`config.mk`:
```
export PLATFORM = asap7
export DESIGN_NAME = mc_ctrl
export DESIGN_NICKNAME = d
export VERILOG_FILES = /design/src/rtl/mc_ctrl_pkg.sv /design/src/rtl/mc_ctrl_dec.sv /design/src/rtl/mc_ctrl.sv
export SDC_FILE = /design/constraint.sdc
export NUM_CORES = 1
export LEC_CHECK = 0
export ABC_AREA = 0
export BUFFER_PORTS_ARGS = -buffer_cell BUFx2_ASAP7_75t_R
export CAP_MARGIN = 5
export CORE_AREA = 2.5 2.5 6.6 6.8
export CORNER = WC
export CTS_BUF_LIST = BUFx4_ASAP7_75t_R BUFx8_ASAP7_75t_R
export DETAILED_ROUTE_END_ITERATION = 10
export DIE_AREA = 0 0 9.1 9.3
export PLACE_DENSITY = 0.83
export SLEW_MARGIN = 20
export SYNTH_ARGS = -nofsm -noshare
export SYNTH_HDL_FRONTEND = slang
export SYNTH_SLANG_ARGS = --single-unit
```
`constraint.sdc`:
```
# times in ps, capacitances in fF
create_clock -name clk -period 540 [get_ports clk]
set_clock_uncertainty 15 [all_clocks]
set_input_delay 27 -clock clk [delete_from_list [all_inputs] [get_ports clk]]
set_output_delay 27 -clock clk [all_outputs]
set_load 1 [all_outputs]
```
`src/rtl/mc_ctrl_pkg.sv`:
```
// Shared encodings, instruction class and FSM state type for the multi-cycle controller.
// The MDU-related constants are present only when MC_CTRL_MDU_EN is defined.
package mc_ctrl_pkg;

  localparam logic [5:0] OP_RTYPE = 6'b000000;
  localparam logic [5:0] OP_ORI   = 6'b001101;
  localparam logic [5:0] OP_LUI   = 6'b001111;
  localparam logic [5:0] OP_LW    = 6'b100011;
  localparam logic [5:0] OP_SW    = 6'b101011;
  localparam logic [5:0] OP_BEQ   = 6'b000100;
  localparam logic [5:0] OP_JAL   = 6'b000011;

  localparam logic [5:0] FN_ADD   = 6'b100000;
  localparam logic [5:0] FN_SUB   = 6'b100010;
  localparam logic [5:0] FN_JR    = 6'b001000;
`ifdef MC_CTRL_MDU_EN
  localparam logic [5:0] FN_MULT  = 6'b011000;
  localparam logic [5:0] FN_DIV   = 6'b011010;
  localparam logic [5:0] FN_MFHI  = 6'b010000;
  localparam logic [5:0] FN_MFLO  = 6'b010010;
`endif

  typedef enum logic [2:0] {
    FETCH    = 3'd0,
    DECODE   = 3'd1,
    EXEC     = 3'd2,
    MEM      = 3'd3,
    WB       = 3'd4
`ifdef MC_CTRL_MDU_EN
    ,MDU_WAIT = 3'd5
`endif
  } state_e;

  localparam logic [1:0] NPC_PC4  = 2'b00;
  localparam logic [1:0] NPC_BR   = 2'b01;
  localparam logic [1:0] NPC_JUMP = 2'b10;
  localparam logic [1:0] NPC_REG  = 2'b11;

  localparam logic [1:0] EXT_ZERO = 2'b00;
  localparam logic [1:0] EXT_SIGN = 2'b01;
  localparam logic [1:0] EXT_LUI  = 2'b10;

  localparam logic [1:0] M2R_ALU  = 2'b00;
  localparam logic [1:0] M2R_MEM  = 2'b01;
  localparam logic [1:0] M2R_PC4  = 2'b10;
`ifdef MC_CTRL_MDU_EN
  localparam logic [1:0] M2R_HILO = 2'b11;
`endif

  localparam logic [3:0] ALU_ADD  = 4'b0000;
  localparam logic [3:0] ALU_SUB  = 4'b0001;
  localparam logic [3:0] ALU_OR   = 4'b0010;

  localparam logic [1:0] RD_RT    = 2'b00;
  localparam logic [1:0] RD_RD    = 2'b01;
  localparam logic [1:0] RD_R31   = 2'b10;

`ifdef MC_CTRL_MDU_EN
  localparam logic [1:0] MD_MULT  = 2'b00;
  localparam logic [1:0] MD_DIV   = 2'b01;
`endif

  localparam int unsigned CNT_W = 6;

  // One-hot instruction class; all-zero means an unknown encoding.
  typedef struct packed {
    logic add;
    logic sub;
    logic ori;
    logic lui;
    logic lw;
    logic sw;
    logic beq;
    logic jal;
    logic jr;
`ifdef MC_CTRL_MDU_EN
    logic mult;
    logic div;
    logic mfhi;
    logic mflo;
`endif
  } instr_cls_t;

  localparam int unsigned CLS_W = $bits(instr_cls_t);

endpackage

```
`src/rtl/mc_ctrl_dec.sv`:
```
// Combinational op/funct decoder producing the one-hot instruction class.
// MDU encodings decode only when MC_CTRL_MDU_EN is defined.
module mc_ctrl_dec
  import mc_ctrl_pkg::*;
(
  input  logic [5:0]       op,
  input  logic [5:0]       funct,
  output logic [CLS_W-1:0] cls
);

  instr_cls_t c;

  always_comb begin
    c = '0;
    case (op)
      OP_RTYPE: begin
        case (funct)
          FN_ADD:  c.add  = 1'b1;
          FN_SUB:  c.sub  = 1'b1;
          FN_JR:   c.jr   = 1'b1;
`ifdef MC_CTRL_MDU_EN
          FN_MULT: c.mult = 1'b1;
          FN_DIV:  c.div  = 1'b1;
          FN_MFHI: c.mfhi = 1'b1;
          FN_MFLO: c.mflo = 1'b1;
`endif
          default: ;
        endcase
      end
      OP_ORI:  c.ori = 1'b1;
      OP_LUI:  c.lui = 1'b1;
      OP_LW:   c.lw  = 1'b1;
      OP_SW:   c.sw  = 1'b1;
      OP_BEQ:  c.beq = 1'b1;
      OP_JAL:  c.jal = 1'b1;
      default: ;
    endcase
  end

  assign cls = c;

endmodule

```
`src/rtl/mc_ctrl.sv`:
```
// Multi-cycle controller FSM: FETCH/DECODE/EXEC/MEM/WB plus optional MDU wait.
// Define MC_CTRL_MDU_EN to enable mult/div/mfhi/mflo, MDU_WAIT and the wait counter.
module mc_ctrl
  import mc_ctrl_pkg::*;
#(
  parameter int unsigned MULT_CYCLES = 5,
  parameter int unsigned DIV_CYCLES  = 10
) (
  input  logic       clk,
  input  logic       rst_n,
  input  logic [5:0] op,
  input  logic [5:0] funct,
  input  logic       zero,
  input  logic       instr_vld,
  input  logic       mem_rdy,
  output logic       PCWrite,
  output logic       IRWrite,
  output logic [1:0] RegDst,
  output logic       ALUSrc,
  output logic [1:0] MemtoReg,
  output logic       RegWrite,
  output logic       MemRead,
  output logic       MemWrite,
  output logic [1:0] nPC_sel,
  output logic [3:0] ALUOp,
  output logic [1:0] ExtOp,
  output logic       md_start,
  output logic [1:0] md_op,
  output logic       hilo_sel,
  output logic       busy
);

  instr_cls_t cls;
  state_e     state_q, state_d;

`ifdef MC_CTRL_MDU_EN
  localparam logic [CNT_W-1:0] MULT_LOAD = CNT_W'(MULT_CYCLES - 1);
  localparam logic [CNT_W-1:0] DIV_LOAD  = CNT_W'(DIV_CYCLES - 1);
  logic [CNT_W-1:0] cnt_q, cnt_d;
`endif

  mc_ctrl_dec u_dec (
    .op    (op),
    .funct (funct),
    .cls   (cls)
  );

  always_comb begin
    state_d  = state_q;
`ifdef MC_CTRL_MDU_EN
    cnt_d    = cnt_q;
`endif
    PCWrite  = 1'b0;
    IRWrite  = 1'b0;
    RegWrite = 1'b0;
    MemRead  = 1'b0;
    MemWrite = 1'b0;
    md_start = 1'b0;
    busy     = 1'b0;
    nPC_sel  = NPC_PC4;
    case (state_q)
      FETCH: begin
        // Reset holds the state in FETCH; gating keeps the fetch strobes quiet meanwhile.
        if (instr_vld && rst_n) begin
          IRWrite = 1'b1;
          PCWrite = 1'b1;
          state_d = DECODE;
        end
      end
      DECODE: begin
        if (cls.jal) begin
          PCWrite = 1'b1;
          nPC_sel = NPC_JUMP;
          state_d = WB;
        end else if (cls.jr) begin
          PCWrite = 1'b1;
          nPC_sel = NPC_REG;
          state_d = FETCH;
        end else if (cls == '0) begin
          state_d = FETCH;
        end else begin
          state_d = EXEC;
        end
      end
      EXEC: begin
        if (cls.beq) begin
          PCWrite = zero;
          nPC_sel = NPC_BR;
          state_d = FETCH;
        end else if (cls.lw || cls.sw) begin
          state_d = MEM;
`ifdef MC_CTRL_MDU_EN
        end else if (cls.mult || cls.div) begin
          md_start = 1'b1;
          cnt_d    = cls.mult ? MULT_LOAD : DIV_LOAD;
          state_d  = MDU_WAIT;
`endif
        end else begin
          state_d = WB;
        end
      end
      MEM: begin
        MemRead  = cls.lw;
        MemWrite = cls.sw;
        if (mem_rdy) state_d = cls.lw ? WB : FETCH;
      end
      WB: begin
        RegWrite = 1'b1;
        state_d  = FETCH;
      end
`ifdef MC_CTRL_MDU_EN
      MDU_WAIT: begin
        busy = 1'b1;
        if (cnt_q == '0) state_d = FETCH;
        else             cnt_d   = cnt_q - 1'b1;
      end
`endif
      default: state_d = FETCH;
    endcase
  end

  always_comb begin
    ALUSrc = cls.ori | cls.lw | cls.sw | cls.lui;
    if (cls.sub || cls.beq) ALUOp = ALU_SUB;
    else if (cls.ori)       ALUOp = ALU_OR;
    else                    ALUOp = ALU_ADD;
    if (cls.lw || cls.sw || cls.beq) ExtOp = EXT_SIGN;
    else if (cls.lui)                ExtOp = EXT_LUI;
    else                             ExtOp = EXT_ZERO;
    RegDst   = RD_RT;
    MemtoReg = M2R_ALU;
    if (cls.jal) begin
      RegDst   = RD_R31;
      MemtoReg = M2R_PC4;
    end else if (cls.add || cls.sub) begin
      RegDst   = RD_RD;
    end else if (cls.lw) begin
      MemtoReg = M2R_MEM;
    end
`ifdef MC_CTRL_MDU_EN
    if (cls.mfhi || cls.mflo) begin
      RegDst   = RD_RD;
      MemtoReg = M2R_HILO;
    end
    md_op    = cls.div ? MD_DIV : MD_MULT;
    hilo_sel = cls.mflo;
`else
    md_op    = '0;
    hilo_sel = 1'b0;
`endif
  end

  always_ff @(posedge clk or negedge rst_n) begin
    if (!rst_n) begin
      state_q <= FETCH;
`ifdef MC_CTRL_MDU_EN
      cnt_q   <= '0;
`endif
    end else begin
      state_q <= state_d;
`ifdef MC_CTRL_MDU_EN
      cnt_q   <= cnt_d;
`endif
    end
  end

endmodule

```
* Yosys cells after proc, flatten, opt, wreduce, memory -nomap -nowiden
Index checks and enable logic that the tools add are counted.
W data, S select, Z words.
** Storage, ports and cells
- Bits in registers :: 3
- Input bits :: 17
** Cells by class
- Equality and inequality tests :: 15
- Muxes and demuxes :: 42
- Bitwise operators :: 3
- Reduce and logical (&&, ||, !) cells :: 9
** Operators by type and width (number)
- $eq A6 B6 Y1 const B :: 4
- $mux W1 :: 22
- $mux W2 :: 11
- $eq A6 B4 Y1 const B :: 3
- $mux W3 :: 6
- $pmux W3 S4 :: 1
- $logic_not A9 Y1 :: 1
- $eq A3 B2 Y1 const B :: 2
- $eq A6 B2 Y1 const B :: 1
- $eq A6 B3 Y1 const B :: 1
- $logic_not A6 Y1 :: 1
- $logic_or A1 B1 Y1 :: 4
- $ne A2 B2 Y1 const B :: 2
- $pmux W2 S2 :: 1
- $eq A3 B1 Y1 const B :: 1
- $eq A3 B3 Y1 const B :: 1
- $logic_not A3 Y1 :: 1
- $or A1 B1 Y1 :: 3
- $pmux W1 S3 :: 1
- $reduce_and A2 Y1 :: 1
- $logic_and A1 B1 Y1 :: 1

* Depth between registers and ports, before layout
Gate-level depths: netlist (run 1).
- Word-level depth :: 8
- Depth in mapped cells :: 5

* By module
From an unflattened synthesis (run 1), not the netlist that was laid out.
** Unflattened totals
- Cell total of the unflattened synthesis :: 82
- Area, all modules :: 7.771 um^2
** Modules (own cells, without submodules)
- mc_ctrl :: instances 1, cells each 57, area an instance 5.584 um^2, seq. area each 1.137 um^2
- mc_ctrl_dec :: instances 1, cells each 25, area an instance 2.187 um^2, seq. area each 0.000 um^2

* Least setup slack after synthesis (run 1)
No wires, ideal clock.
- Path kind :: reg-to-reg
- Start :: reg state_q[0]
- End :: reg state_q[1]
- Arrival :: 279.6 ps
- Data required time :: 485.7 ps
- Slack :: 206.0 ps
- Stages on the path, launching flop included :: 6
- Path through :: DFFASRHQNx1 > BUFx2 > OR3x1 > OA21x2 > OA211x2 > AOI211x1
** Between the ends
- Longest elaborated chain between the ends :: 3
- Elaborated cells on any way between the ends :: 8
** Ends and longest elaborated chain
- start: declaration :: RTL line mc_ctrl.sv:34 : state_e state_q, state_d;
- start signal: assignment :: RTL line mc_ctrl.sv:160 : state_q <= state_d;
- $eq A3 B2 Y1 or $logic_not A3 Y1 (tied branches) :: RTL line mc_ctrl.sv:61 : case (state_q)
- $ne A2 B2 Y1 (no line)
- $reduce_and A2 Y1 (no line)
Parallel ways exist; a longest one is shown, timed or not.
A chain may end at the register's enable or synchronous reset.

* Worst setup path in the final report (run 1)
- Start :: reg state_q[2]
- End :: out PCWrite
** Between the ends
- Longest elaborated chain between the ends :: 2
- Elaborated cells on any way between the ends :: 4
** Ends and longest elaborated chain
- $eq A3 B2 Y1 (tied with other cells) :: RTL line mc_ctrl.sv:61
- $pmux W1 S3 (*) :: RTL line mc_ctrl.sv:61
- end: declaration :: RTL line mc_ctrl.sv:16 : output logic PCWrite,
Every way passes the cells marked *; elsewhere a longest branch is shown, timed or not.

==> reports/metrics.yaml, run 1 <==
max_freq_ghz: 2.315
path_clk_slew_ps: 15
outcome: "complete, no violations"
grt_pass1_wl_um: 376
grt_pass1_vias: 791
grtUsagem3_pct: 6.292
clockBufferDepth: 2
first_iter_violations: 11
layoutNonFillerInstCount: 141
crit_path_cell_trace: "INVx1 > OR3x1 > AOI21x1 > AO221x2 > BUFx2"
cp_max_fo: 8
cp.arrival_ps: 390
top_register: "state_q"
synth_xor_area_share_pct: 0
post-cts-setup-buffers: 0
synthDistinctLibCells: 23
ctsHtreeMaxLevel: 1
crit_type: "reg2out"
clock_sinks: 3
hold_violations: 0
tritoncts: "built"
drv_slew: 0
use_m2_pct: 5.017
grt_usage_pct: 3.517
p_leak_nw: 130.0
core_area_um2: 16.40
r2r-start: "state_q[0]"
avgSynthCellArea_um2: 0.09726
clock_latency_ps: 63
io_buffers: 32
wl_per_cell_um: 1.730
start_util_pct: 43.29
fin_crit_sh_pct: 79.99
max_slew_margin_pct: 63.84
worstMarginPinSlew_ps: 115.7
cp-start-kind: "register"
hpwlAfterDp_um: 218.1
gp_congestion: 0.5069
vias: 758
synthAdderAreaFrac_pct: 0
largest_register_ffs: 3
areaGrowthSynthToFinish_pct: 49.70
crit_path_end: "PCWrite"
synth-compound-area-share_pct: 21.56
worst_r2r_path_depth: 4
final_common_cell: "BUFx2"
n_antenna_cell: 0
grt_overflow: 0
reg.largest.list: "state_q (3)"
cts-root-buf: "BUFx4"
synth_cells: 73
row_count: 15
yosys_warnings: 1
grt.busiest_layer: "M3"
viasPerCell: 5.376
yosys.area_share.simple_pct: 42.92
syn_area_um2: 7.100
dieArea_um2: 84.63
final_nets: 129
cp_slowest_stage_delay_ps: 126
critPathTopFamily: "flip-flops"
cp.required_ps: 498
slowest_stage: "DFFASRHQNx1"
synth_seq_area_share_pct: 16.02
final_cell_mix: "36 x BUFx2, 13 x INVx1, 7 x TIELOx1"
wirelength_um: 244
worstSetupPathDepth: 5
ys_ff_latch: 3
r2r-end: "state_q[1]"
period_minus_slack_ps: 432.0
drc_errors: 0
grt_max_degree: 10
critPathBufInv: 2
r2r_slack_ps: 192
cts_buffers: 3
die_h_um: 9.300
min_path_type: "in2async"
startpoint: "state_q[2]"
ios: 40
holdWs_ps: 14.72
place_inst: 133
synth_comb_area_leader: "simple AND/OR/NAND/NOR gates"
antenna_left: 0
ir_worst_vdd_mv: 0.7631
drtPass1Iterations: 2
layout-drive-gt1-share_pct: 45.05
final-setup-viol-count: 0
setup_total_negative_slack_ps: 0
cap_violations: 0
grt_use_m4_pct: 3.573
powerDensity_nw_per_um2: 2600
end_kind: "output port"
rsz0062_at_grt: "no"
die_width_um: 9.100
==> where the power goes <==
group	internal [mW]	leakage (nW)	switching, mW
clock network	0.0103	6.60	0.00258
logic	0.00488	118	0.00482
registers	0.00399	5.85	0.000968
==> routing by layer <==
layer / wire [um] / vias up
M1: - / 309
M2: 66 / 383
M3: 97 / 48
M4: 52 / 18
M5: 28 / 0
M6: 0 / 0
M7: 0 / -
==> cells in the mapped netlist <==
cell type | number | share of area [%]
TIEHIx1 | 1 | 0.62
AO221x2 | 1 | 2.3
AO32x1 | 1 | 1.6
AND4x1 | 2 | 2.9
AOI211x1 | 1 | 2.5
DFFASRHQNx1 | 3 | 16
AND3x1 | 6 | 7.4
AO21x1 | 3 | 3.7
INVx1 | 13 | 8.0
AND2x2 | 5 | 6.2
OA21x2 | 2 | 2.9
AND5x1 | 1 | 1.6
NAND2x1 | 4 | 4.9
AOI21x1 | 3 | 4.9
OR5x1 | 3 | 4.9
OA211x2 | 1 | 1.6
OR3x1 | 3 | 3.7
TIELOx1 | 1 | 0.62
NOR3x1 | 1 | 2.3
NOR2x1 | 5 | 6.2
OR4x1 | 2 | 2.9
BUFx2 | 10 | 10
OA22x2 | 1 | 2.1
==> worst register-to-register path, stage delays in order, from the launching register on <==
cell	delay, ps
DFFASRHQNx1	127
OR3x1	65
OA21x2	34
OA211x2	50
AOI211x1	24
==> what timing repair did <==
item	CTS	global route
hold buffers	4	0
resized for setup	0	0
endpoints found under the hold margin	4	0
==> per-stage QoR <==
| stage | total power, mW | util [%] | instance area, um^2 | setup WS [ps] |
|---|---|---|---|---|
| finish | 0.02763 | 64.80 | 10.63 | 108.0 |
| global route | 0.02888 | 64.80 | 10.63 | 92.26 |
| CTS | 0.02758 | 64.80 | 10.63 | 106.2 |
| detailed placement | 0.01437 | 60.53 | 9.929 | 175.1 |
| global placement | 0.01420 | 60.53 | 9.929 | 179.6 |
| floorplan | 0.01173 | - | 7.450 | 206.0 |
==> area by class of cell <==
type | instances | area [um^2]
inverter | 13 | 0.5686
clock buffer | 4 | 0.4082
fill | 112 | 5.774
sequential | 3 | 1.137
multi-input combinational | 45 | 4.578
tap | 30 | 0.8748
timing repair buffer | 36 | 2.624
tie | 10 | 0.4374
==> kinds of logic (layout without fill, tap and decap cells) <==
family          Yosys count  in the layout
compound gates           13             13
buf+inv                  23             53
flops                     3              3
other cells               2             10
simple gates             32             32
==> worst min path at each step <==
| stage | slack [ps] | end | startpoint | depth (start not counted) |
|---|---|---|---|---|
| floorplan | -16 | state_q[0] | rst_n | 0 |
| global placement | 8 | state_q[0] | rst_n | 1 |
| detailed placement | 8 | state_q[1] | rst_n | 1 |
| CTS | 13 | state_q[2] | rst_n | 4 |
| global route | 15 | state_q[2] | rst_n | 4 |
| finish | 15 | state_q[2] | rst_n | 4 |
(Power assumes the default switching activity.)
==> run 2: changes to the inputs <==
--- a/config.mk
+++ b/config.mk
@@ -8,12 +8,12 @@
 export ABC_AREA = 0
 export BUFFER_PORTS_ARGS = -buffer_cell BUFx2_ASAP7_75t_R
 export CAP_MARGIN = 5
-export CORE_AREA = 2.5 2.5 6.6 6.8
+export CORE_MARGIN = 2.5
+export CORE_UTILIZATION = 43
 export CORNER = WC
 export CTS_BUF_LIST = BUFx4_ASAP7_75t_R BUFx8_ASAP7_75t_R
 export DETAILED_ROUTE_END_ITERATION = 10
-export DIE_AREA = 0 0 9.1 9.3
-export PLACE_DENSITY = 0.83
+export PLACE_DENSITY = 0.82
 export SLEW_MARGIN = 20
 export SYNTH_ARGS = -nofsm -noshare
 export SYNTH_HDL_FRONTEND = slang
==> constraint.sdc (replaced) <==
# times in ps, capacitances in fF
create_clock -name clk -period 420 [get_ports clk]
set_clock_uncertainty 15 [all_clocks]
set_input_delay 21 -clock clk [delete_from_list [all_inputs] [get_ports clk]]
set_output_delay 21 -clock clk [all_outputs]
set_load 1 [all_outputs]
==> reports/metrics.yaml, run 2 (synthesis gave the netlist of run 1 again) <==
period_minus_slack_ps: 396.7
crit_type: "reg2out"  # unchanged
final-setup-viol-count: 0  # unchanged
clock_sinks: 3  # unchanged
cts-root-buf: "BUFx4"  # unchanged
clockBufferDepth: 2  # unchanged
dr_wl_m3_um: 87  # was 97 um
fin_crit_sh_pct: 94.45
m2_length_um: 79  # was 66 um
final_cell_mix: "37 x BUFx2, 12 x INVx1, 7 x TIELOx1"  # was 36 x BUFx2, 13 x INVx1, 7 x TIELOx1
cp_max_fo: 6  # was 8
worst_r2r_path_depth: 4  # unchanged
cap_violations: 0  # unchanged
viasPerCell: 5.243  # was 5.376
dp_slack_ps: 68.07  # was 175.1 ps
cp-start-kind: "register"  # unchanged
sw_frac_of_total_pct: 30.22  # was 30.27%
path_clk_slew_ps: 16  # was 15 ps
max_slew_margin_pct: 64.52  # was 63.84%
hpwlAfterDp_um: 209.8  # was 218.1 um
cp.arrival_ps: 361  # was 390 ps
min_path_type: "in2async"  # unchanged
cts_buffers: 3  # unchanged
rsz0062_at_grt: "no"  # unchanged
ios: 40  # unchanged
seq_power_share_pct: 17.4  # was 18.0%
reg.largest.list: "state_q (3)"  # unchanged
grt_pass1_wl_um: 357  # was 376 um
areaGrowthSynthToFinish_pct: 50.11  # was 49.70%
layout-drive-gt1-share_pct: 46.43  # was 45.05%
die_h_um: 9.063  # was 9.300 um
antenna_left: 0  # unchanged
ctsHtreeMaxLevel: 1  # unchanged
post-cts-setup-buffers: 0  # unchanged
m4WireLength_um: 45  # was 52 um
comb_power_share_pct: 36.1  # was 35.5%
grt_pass1_vias: 734  # was 791
first_iter_violations: 14  # was 11
die_width_um: 9.063  # was 9.100 um
wirelength_um: 233  # was 244 um
gp_congestion: 0.4648  # was 0.5069
grt_overflow: 0  # unchanged
setup_total_negative_slack_ps: 0  # unchanged
cp.required_ps: 384  # was 498 ps
dieArea_um2: 82.14  # was 84.63 um^2
hold_violations: 0  # unchanged
core_area_um2: 15.10  # was 16.40 um^2
ir_worst_vdd_mv: 1.115  # was 0.7631 mV
io_buffers: 32  # unchanged
p_clk_share_pct: 46.5  # about the same
worstMarginPinSlew_ps: 113.5  # was 115.7 ps
grt_max_degree: 10  # unchanged
grt_usage_pct: 3.455  # was 3.517%
clock_latency_ps: 63  # about the same
drtPass1Iterations: 2  # unchanged
vias: 734  # was 758
drc_errors: 0  # unchanged
top_register: "state_q"  # unchanged
outcome: "complete, no violations"  # unchanged
wl_per_cell_um: 1.664  # was 1.730 um
final_common_cell: "BUFx2"  # unchanged
row_count: 14  # was 15
largest_register_ffs: 3  # unchanged
p_int_mw: 0.02473  # was 0.01914 mW
p_leak_nw: 132.3  # was 130.0 nW
n_antenna_cell: 0  # unchanged
final_nets: 130  # was 129
p_switching_mw: 0.01077  # was 0.008364 mW
layout_setup_ws_ps: 23.32  # was 108.0 ps
drv_slew: 0  # unchanged
end_kind: "output port"  # unchanged
start_util_pct: 47.00  # was 43.29%
powerDensity_nw_per_um2: 3343  # was 2600 nW/um^2
tritoncts: "built"  # unchanged
max_freq_ghz: 2.521
## run 2: path summary, 6_finish.rpt
path	startpoint	to	slack, ps
worst max-delay path	state_q[1]	PCWrite	23
worst min-delay path	rst_n	state_q[0]	8
worst max register to register	state_q[0]	state_q[1]	71
worst min register to register	state_q[2]	state_q[1]	102
max in group asynchronous	rst_n	state_q[1]	363
min in group clk	mem_rdy	state_q[1]	12
## run 2: worst max-delay path, stage by stage (launching register included)
cell and delay [ps]:
DFFASRHQNx1 120, INVx2 37, OR3x1 36, AOI21x1 17, AO221x2 55, BUFx2 32
## run 2: per-stage QoR
| stage | cell area [um^2] | total power [mW] | cells | util (%) | hold slack, ps |
|---|---|---|---|---|---|
| 6_report | 10.66 | 0.03563 | 140 | 70.56 | 8.145 |
| 5_1_grt | 10.66 | 0.03725 | 140 | 70.56 | 9.793 |
| 4_1_cts | 10.64 | 0.03565 | 140 | 70.46 | 5.240 |
| 3_5_place_dp | 9.944 | 0.01851 | 132 | 65.83 | 2.244 |
| 3_3_place_gp | 9.944 | 0.01836 | 132 | 65.83 | 1.928 |
| 2_1_floorplan | 7.450 | 0.01506 | 81 | - | -22.25 |
## run 2: power groups by stage
stage / registers [mW] / clock network, mW / logic [mW]
2_1_floorplan: 0.00563 / 0 / 0.00943
3_3_place_gp: 0.00620 / 0 / 0.0122
3_5_place_dp: 0.00621 / 0 / 0.0123
4_1_cts: 0.00613 / 0.0167 / 0.0128
5_1_grt: 0.00624 / 0.0173 / 0.0137
6_report: 0.00619 / 0.0166 / 0.0129
## run 2: final cells by class
| cell class | count | area, um^2 |
|---|---|---|
| Clock buffer | 4 | 0.4082 |
| Tap cell | 28 | 0.8165 |
| Multi-Input combinational cell | 45 | 4.578 |
| Fill cell | 99 | 4.447 |
| Timing Repair Buffer | 37 | 2.697 |
| Tie cell | 10 | 0.4374 |
| Sequential cell | 3 | 1.137 |
| Inverter | 13 | 0.5832 |
## run 2: metal layers
metal / vias up / share of wire (%) / track usage [%]
M1: 311 / - / -
M2: 346 / 34 / 6.146
M3: 59 / 37 / 5.932
M4: 18 / 19 / 3.367
M5: 0 / 9.0 / 1.754
M6: 0 / 0 / 0
M7: - / 0 / 0
## run 2: timing repair
action / 4_1_cts / 5_1_grt
hold buffers: 4 / 0
gates resized for setup: 0 / 1
endpoints found under the setup margin: 0 / 1
hold endpoints to repair: 4 / 0
==> run 3: changes to the inputs <==
--- a/config.mk
+++ b/config.mk
@@ -5,15 +5,15 @@
 export SDC_FILE = /design/constraint.sdc
 export NUM_CORES = 1
 export LEC_CHECK = 0
-export ABC_AREA = 0
+export ABC_AREA = 1
 export BUFFER_PORTS_ARGS = -buffer_cell BUFx2_ASAP7_75t_R
 export CAP_MARGIN = 5
 export CORE_MARGIN = 2.5
-export CORE_UTILIZATION = 43
+export CORE_UTILIZATION = 45
 export CORNER = WC
 export CTS_BUF_LIST = BUFx4_ASAP7_75t_R BUFx8_ASAP7_75t_R
 export DETAILED_ROUTE_END_ITERATION = 10
-export PLACE_DENSITY = 0.82
+export PLACE_DENSITY = 0.79
 export SLEW_MARGIN = 20
 export SYNTH_ARGS = -nofsm -noshare
 export SYNTH_HDL_FRONTEND = slang
==> reports/metrics.yaml, run 3 <==
outcome: "complete, no violations"  # unchanged
antenna_left: 0  # unchanged
yosys_warnings: 1  # unchanged
die_width_um: 9.582  # was 9.063 um
cp.arrival_ps: 375  # was 361 ps
cp.required_ps: 384  # about the same
seq_power_share_pct: 18.9  # was 17.4%
clockBufferDepth: 2  # unchanged
dieArea_um2: 91.81  # was 82.14 um^2
layout_setup_ws_ps: 8.750  # was 23.32 ps
drc_errors: 0  # unchanged
avgSynthCellArea_um2: 0.1038  # was 0.09726 um^2
ios: 40  # unchanged
holdWs_ps: 6.385  # was 8.145 ps
comb_power_share_pct: 56.7  # was 36.1%
p_switching_mw: 0.02928  # was 0.01077 mW
layoutNonFillerInstCount: 163  # was 140
final-setup-viol-count: 0  # unchanged
viasPerCell: 5.018  # was 5.243
drtPass1Iterations: 2  # unchanged
fin_crit_sh_pct: 97.92  # was 94.45%
first_iter_violations: 16  # was 14
hold_violations: 0  # unchanged
grt_usage_pct: 3.313  # was 3.455%
vias: 818  # was 734
powerDensity_nw_per_um2: 5220  # was 3343 nW/um^2
crit_top_cell: "AND3x1"
final_common_cell: "BUFx2"  # unchanged
row_count: 16  # was 14
reg.largest.list: "state_q (3)"  # unchanged
period_minus_slack_ps: 411.3  # was 396.7 ps
wirelength_um: 250  # was 233 um
final_cell_mix: "37 x BUFx2, 16 x INVx1, 14 x NOR2x1"  # was 37 x BUFx2, 12 x INVx1, 7 x TIELOx1
cts_resized: 0  # unchanged
grt_overflow: 0  # unchanged
cap_violations: 0  # unchanged
cp_max_fo: 4  # was 6
slowest_stage: "DFFASRHQNx1"  # unchanged
ir_worst_vdd_mv: 2.296  # was 1.115 mV
drv_slew: 0  # unchanged
min_path_type: "in2async"  # unchanged
max_freq_ghz: 2.432  # was 2.521 GHz
wl_per_cell_um: 1.534  # was 1.664 um
end_kind: "output port"  # unchanged
grt_pass1_wl_um: 377  # was 357 um
place_inst: 153  # was 132
cp-start-kind: "register"  # unchanged
p_leak_nw: 147.9  # was 132.3 nW
cts-root-buf: "BUFx4"  # unchanged
areaGrowthSynthToFinish_pct: 38.89  # was 50.11%
p_int_mw: 0.03907  # was 0.02473 mW
synth_area_leaders: "NOR2x1 13%, DFFASRHQNx1 12%, NAND3x1 8.5%"  # was DFFASRHQNx1 16%, BUFx2 10%, INVx1 8.0%
critPathTopFamily: "simple AND/OR/NAND/NOR gates"  # was flip-flops
syn_area_um2: 9.448  # was 7.100 um^2
tritoncts: "built"  # unchanged
cp_slowest_stage_delay_ps: 96  # was 120 ps
p_clk_share_pct: 24.4  # was 46.5%
clock_latency_ps: 63  # about the same
ys_ff_latch: 3  # unchanged
synthDistinctLibCells: 21  # was 23
synthTopCellsByCount: "16 x INVx1, 14 x NOR2x1, 9 x AND3x1, 9 x BUFx2, 7 x NAND2x1"  # was 13 x INVx1, 10 x BUFx2, 6 x AND3x1, 5 x AND2x2, 5 x NOR2x1
yosysTopAreaCell: "NOR2x1"  # was DFFASRHQNx1
gp_congestion: 0.4944  # was 0.4648
sw_frac_of_total_pct: 42.75  # was 30.22%
grt_max_degree: 7  # was 10
fillers: 109  # was 99
start_util_pct: 48.21  # was 47.00%
dp_slack_ps: 75.58  # was 68.07 ps
core_area_um2: 19.60  # was 15.10 um^2
die_h_um: 9.582  # was 9.063 um
synth_seq_area_share_pct: 12.04  # was 16.02%
ctsHtreeMaxLevel: 1  # unchanged
clock_sinks: 3  # unchanged
worstMarginPinSlew_ps: 88.71  # was 113.5 ps
io_buffers: 32  # unchanged
synth.most_common_cell: "INVx1"  # unchanged
n_antenna_cell: 0  # unchanged
final_nets: 149  # was 130
crit_type: "reg2out"  # unchanged
synth_cells: 91  # was 73
async_flop_share_pct: 100.0  # unchanged
cts_buffers: 3  # unchanged
synth.top_cell.area_share_pct: 12.96  # was 16.02%
path_clk_slew_ps: 16  # about the same
final_area_um2: 13.12  # was 10.66 um^2
p_total_mw: 0.06850  # was 0.03563 mW
max_slew_margin_pct: 72.28  # was 64.52%
largest_register_ffs: 3  # unchanged
layout-drive-gt1-share_pct: 41.22  # was 46.43%
grt_pass1_vias: 849  # was 734
top_register: "state_q"  # unchanged
place_area_um2: 12.26  # was 9.944 um^2
critPathBufInv: 2  # unchanged
crit_path_cell_trace: "BUFx3 > AND3x1 > AND3x1 > AOI21x1 > NAND2x2 > BUFx2"  # was INVx2 > OR3x1 > AOI21x1 > AO221x2 > BUFx2
synthFlopType: "DFFASRHQNx1"  # unchanged
hpwlAfterDp_um: 229.1  # was 209.8 um
[run 3: cell type report]
cell class                 instances  area [um^2]  share of cell area, %
multi-input combinational         58        6.605                  50.33
timing repair buffer              38        2.785                  21.22
sequential                         3        1.137                  8.667
tap                               32       0.9331                  7.111
inverter                          18       0.8165                  6.222
tie                               10       0.4374                  3.333
clock buffer                       4       0.4082                  3.111
[run 3: path summary, 6_finish.rpt]
kind                            startpoint    endpoint  slack, ps  cells past startpoint
max in group asynchronous            rst_n  state_q[1]        366                      4
worst min-delay path                 rst_n  state_q[0]          6                      4
worst max register to register  state_q[1]  state_q[1]         77                      6
worst min register to register  state_q[1]  state_q[0]        108                      2
min in group clk                   mem_rdy  state_q[0]          9                      4
worst max-delay path            state_q[1]     PCWrite          9                      6
[run 3: tightest hold or removal path, cell delays in order]
cell	delay, ps
BUFx2	19
BUFx2	23
BUFx2	26
BUFx2	31
[run 3: logic make-up after synthesis]
| logic type | share of synthesized area [%] |
|---|---|
| AOI/OAI and AO/OA | 14.20 |
| other | 0.9259 |
| DFF | 12.04 |
| and+or+nand+nor | 55.71 |
| buffers and inverters | 17.13 |
[run 3: routing by layer]
layer  vias to the layer above  wire (um)  track usage (%)
M6                           0          0                0
M3                          53        109            6.250
M2                         402         73            5.308
M4                          20         48            3.110
M1                         343          -                -
M5                           0         18            1.778
M7                           -          0                0
[run 3: repair_timing]
item / in CTS / in global routing
setup endpoints to repair: 0 / 1
setup buffers: 0 / 2
hold buffers: 4 / 0
endpoints found under the hold margin: 4 / 0
[run 3: power by group through the flow]
| stage | Combinational, mW | Sequential [mW] | Clock, mW |
|---|---|---|---|
| after CTS | 0.0366 | 0.0131 | 0.0168 |
| after global routing | 0.0408 | 0.0132 | 0.0173 |
| after detailed placement | 0.0360 | 0.0132 | 0 |
| final | 0.0388 | 0.0129 | 0.0167 |
| after global placement | 0.0355 | 0.0131 | 0 |
| after floorplan | 0.0295 | 0.0129 | 0 |
[run 3: per-stage QoR]
step	TNS [ps]	utilization, %
global route	-0.8925	66.96
detailed placement	0	62.57
floorplan	0	-
finish	0	66.96
global placement	0	62.57
CTS	0	66.15
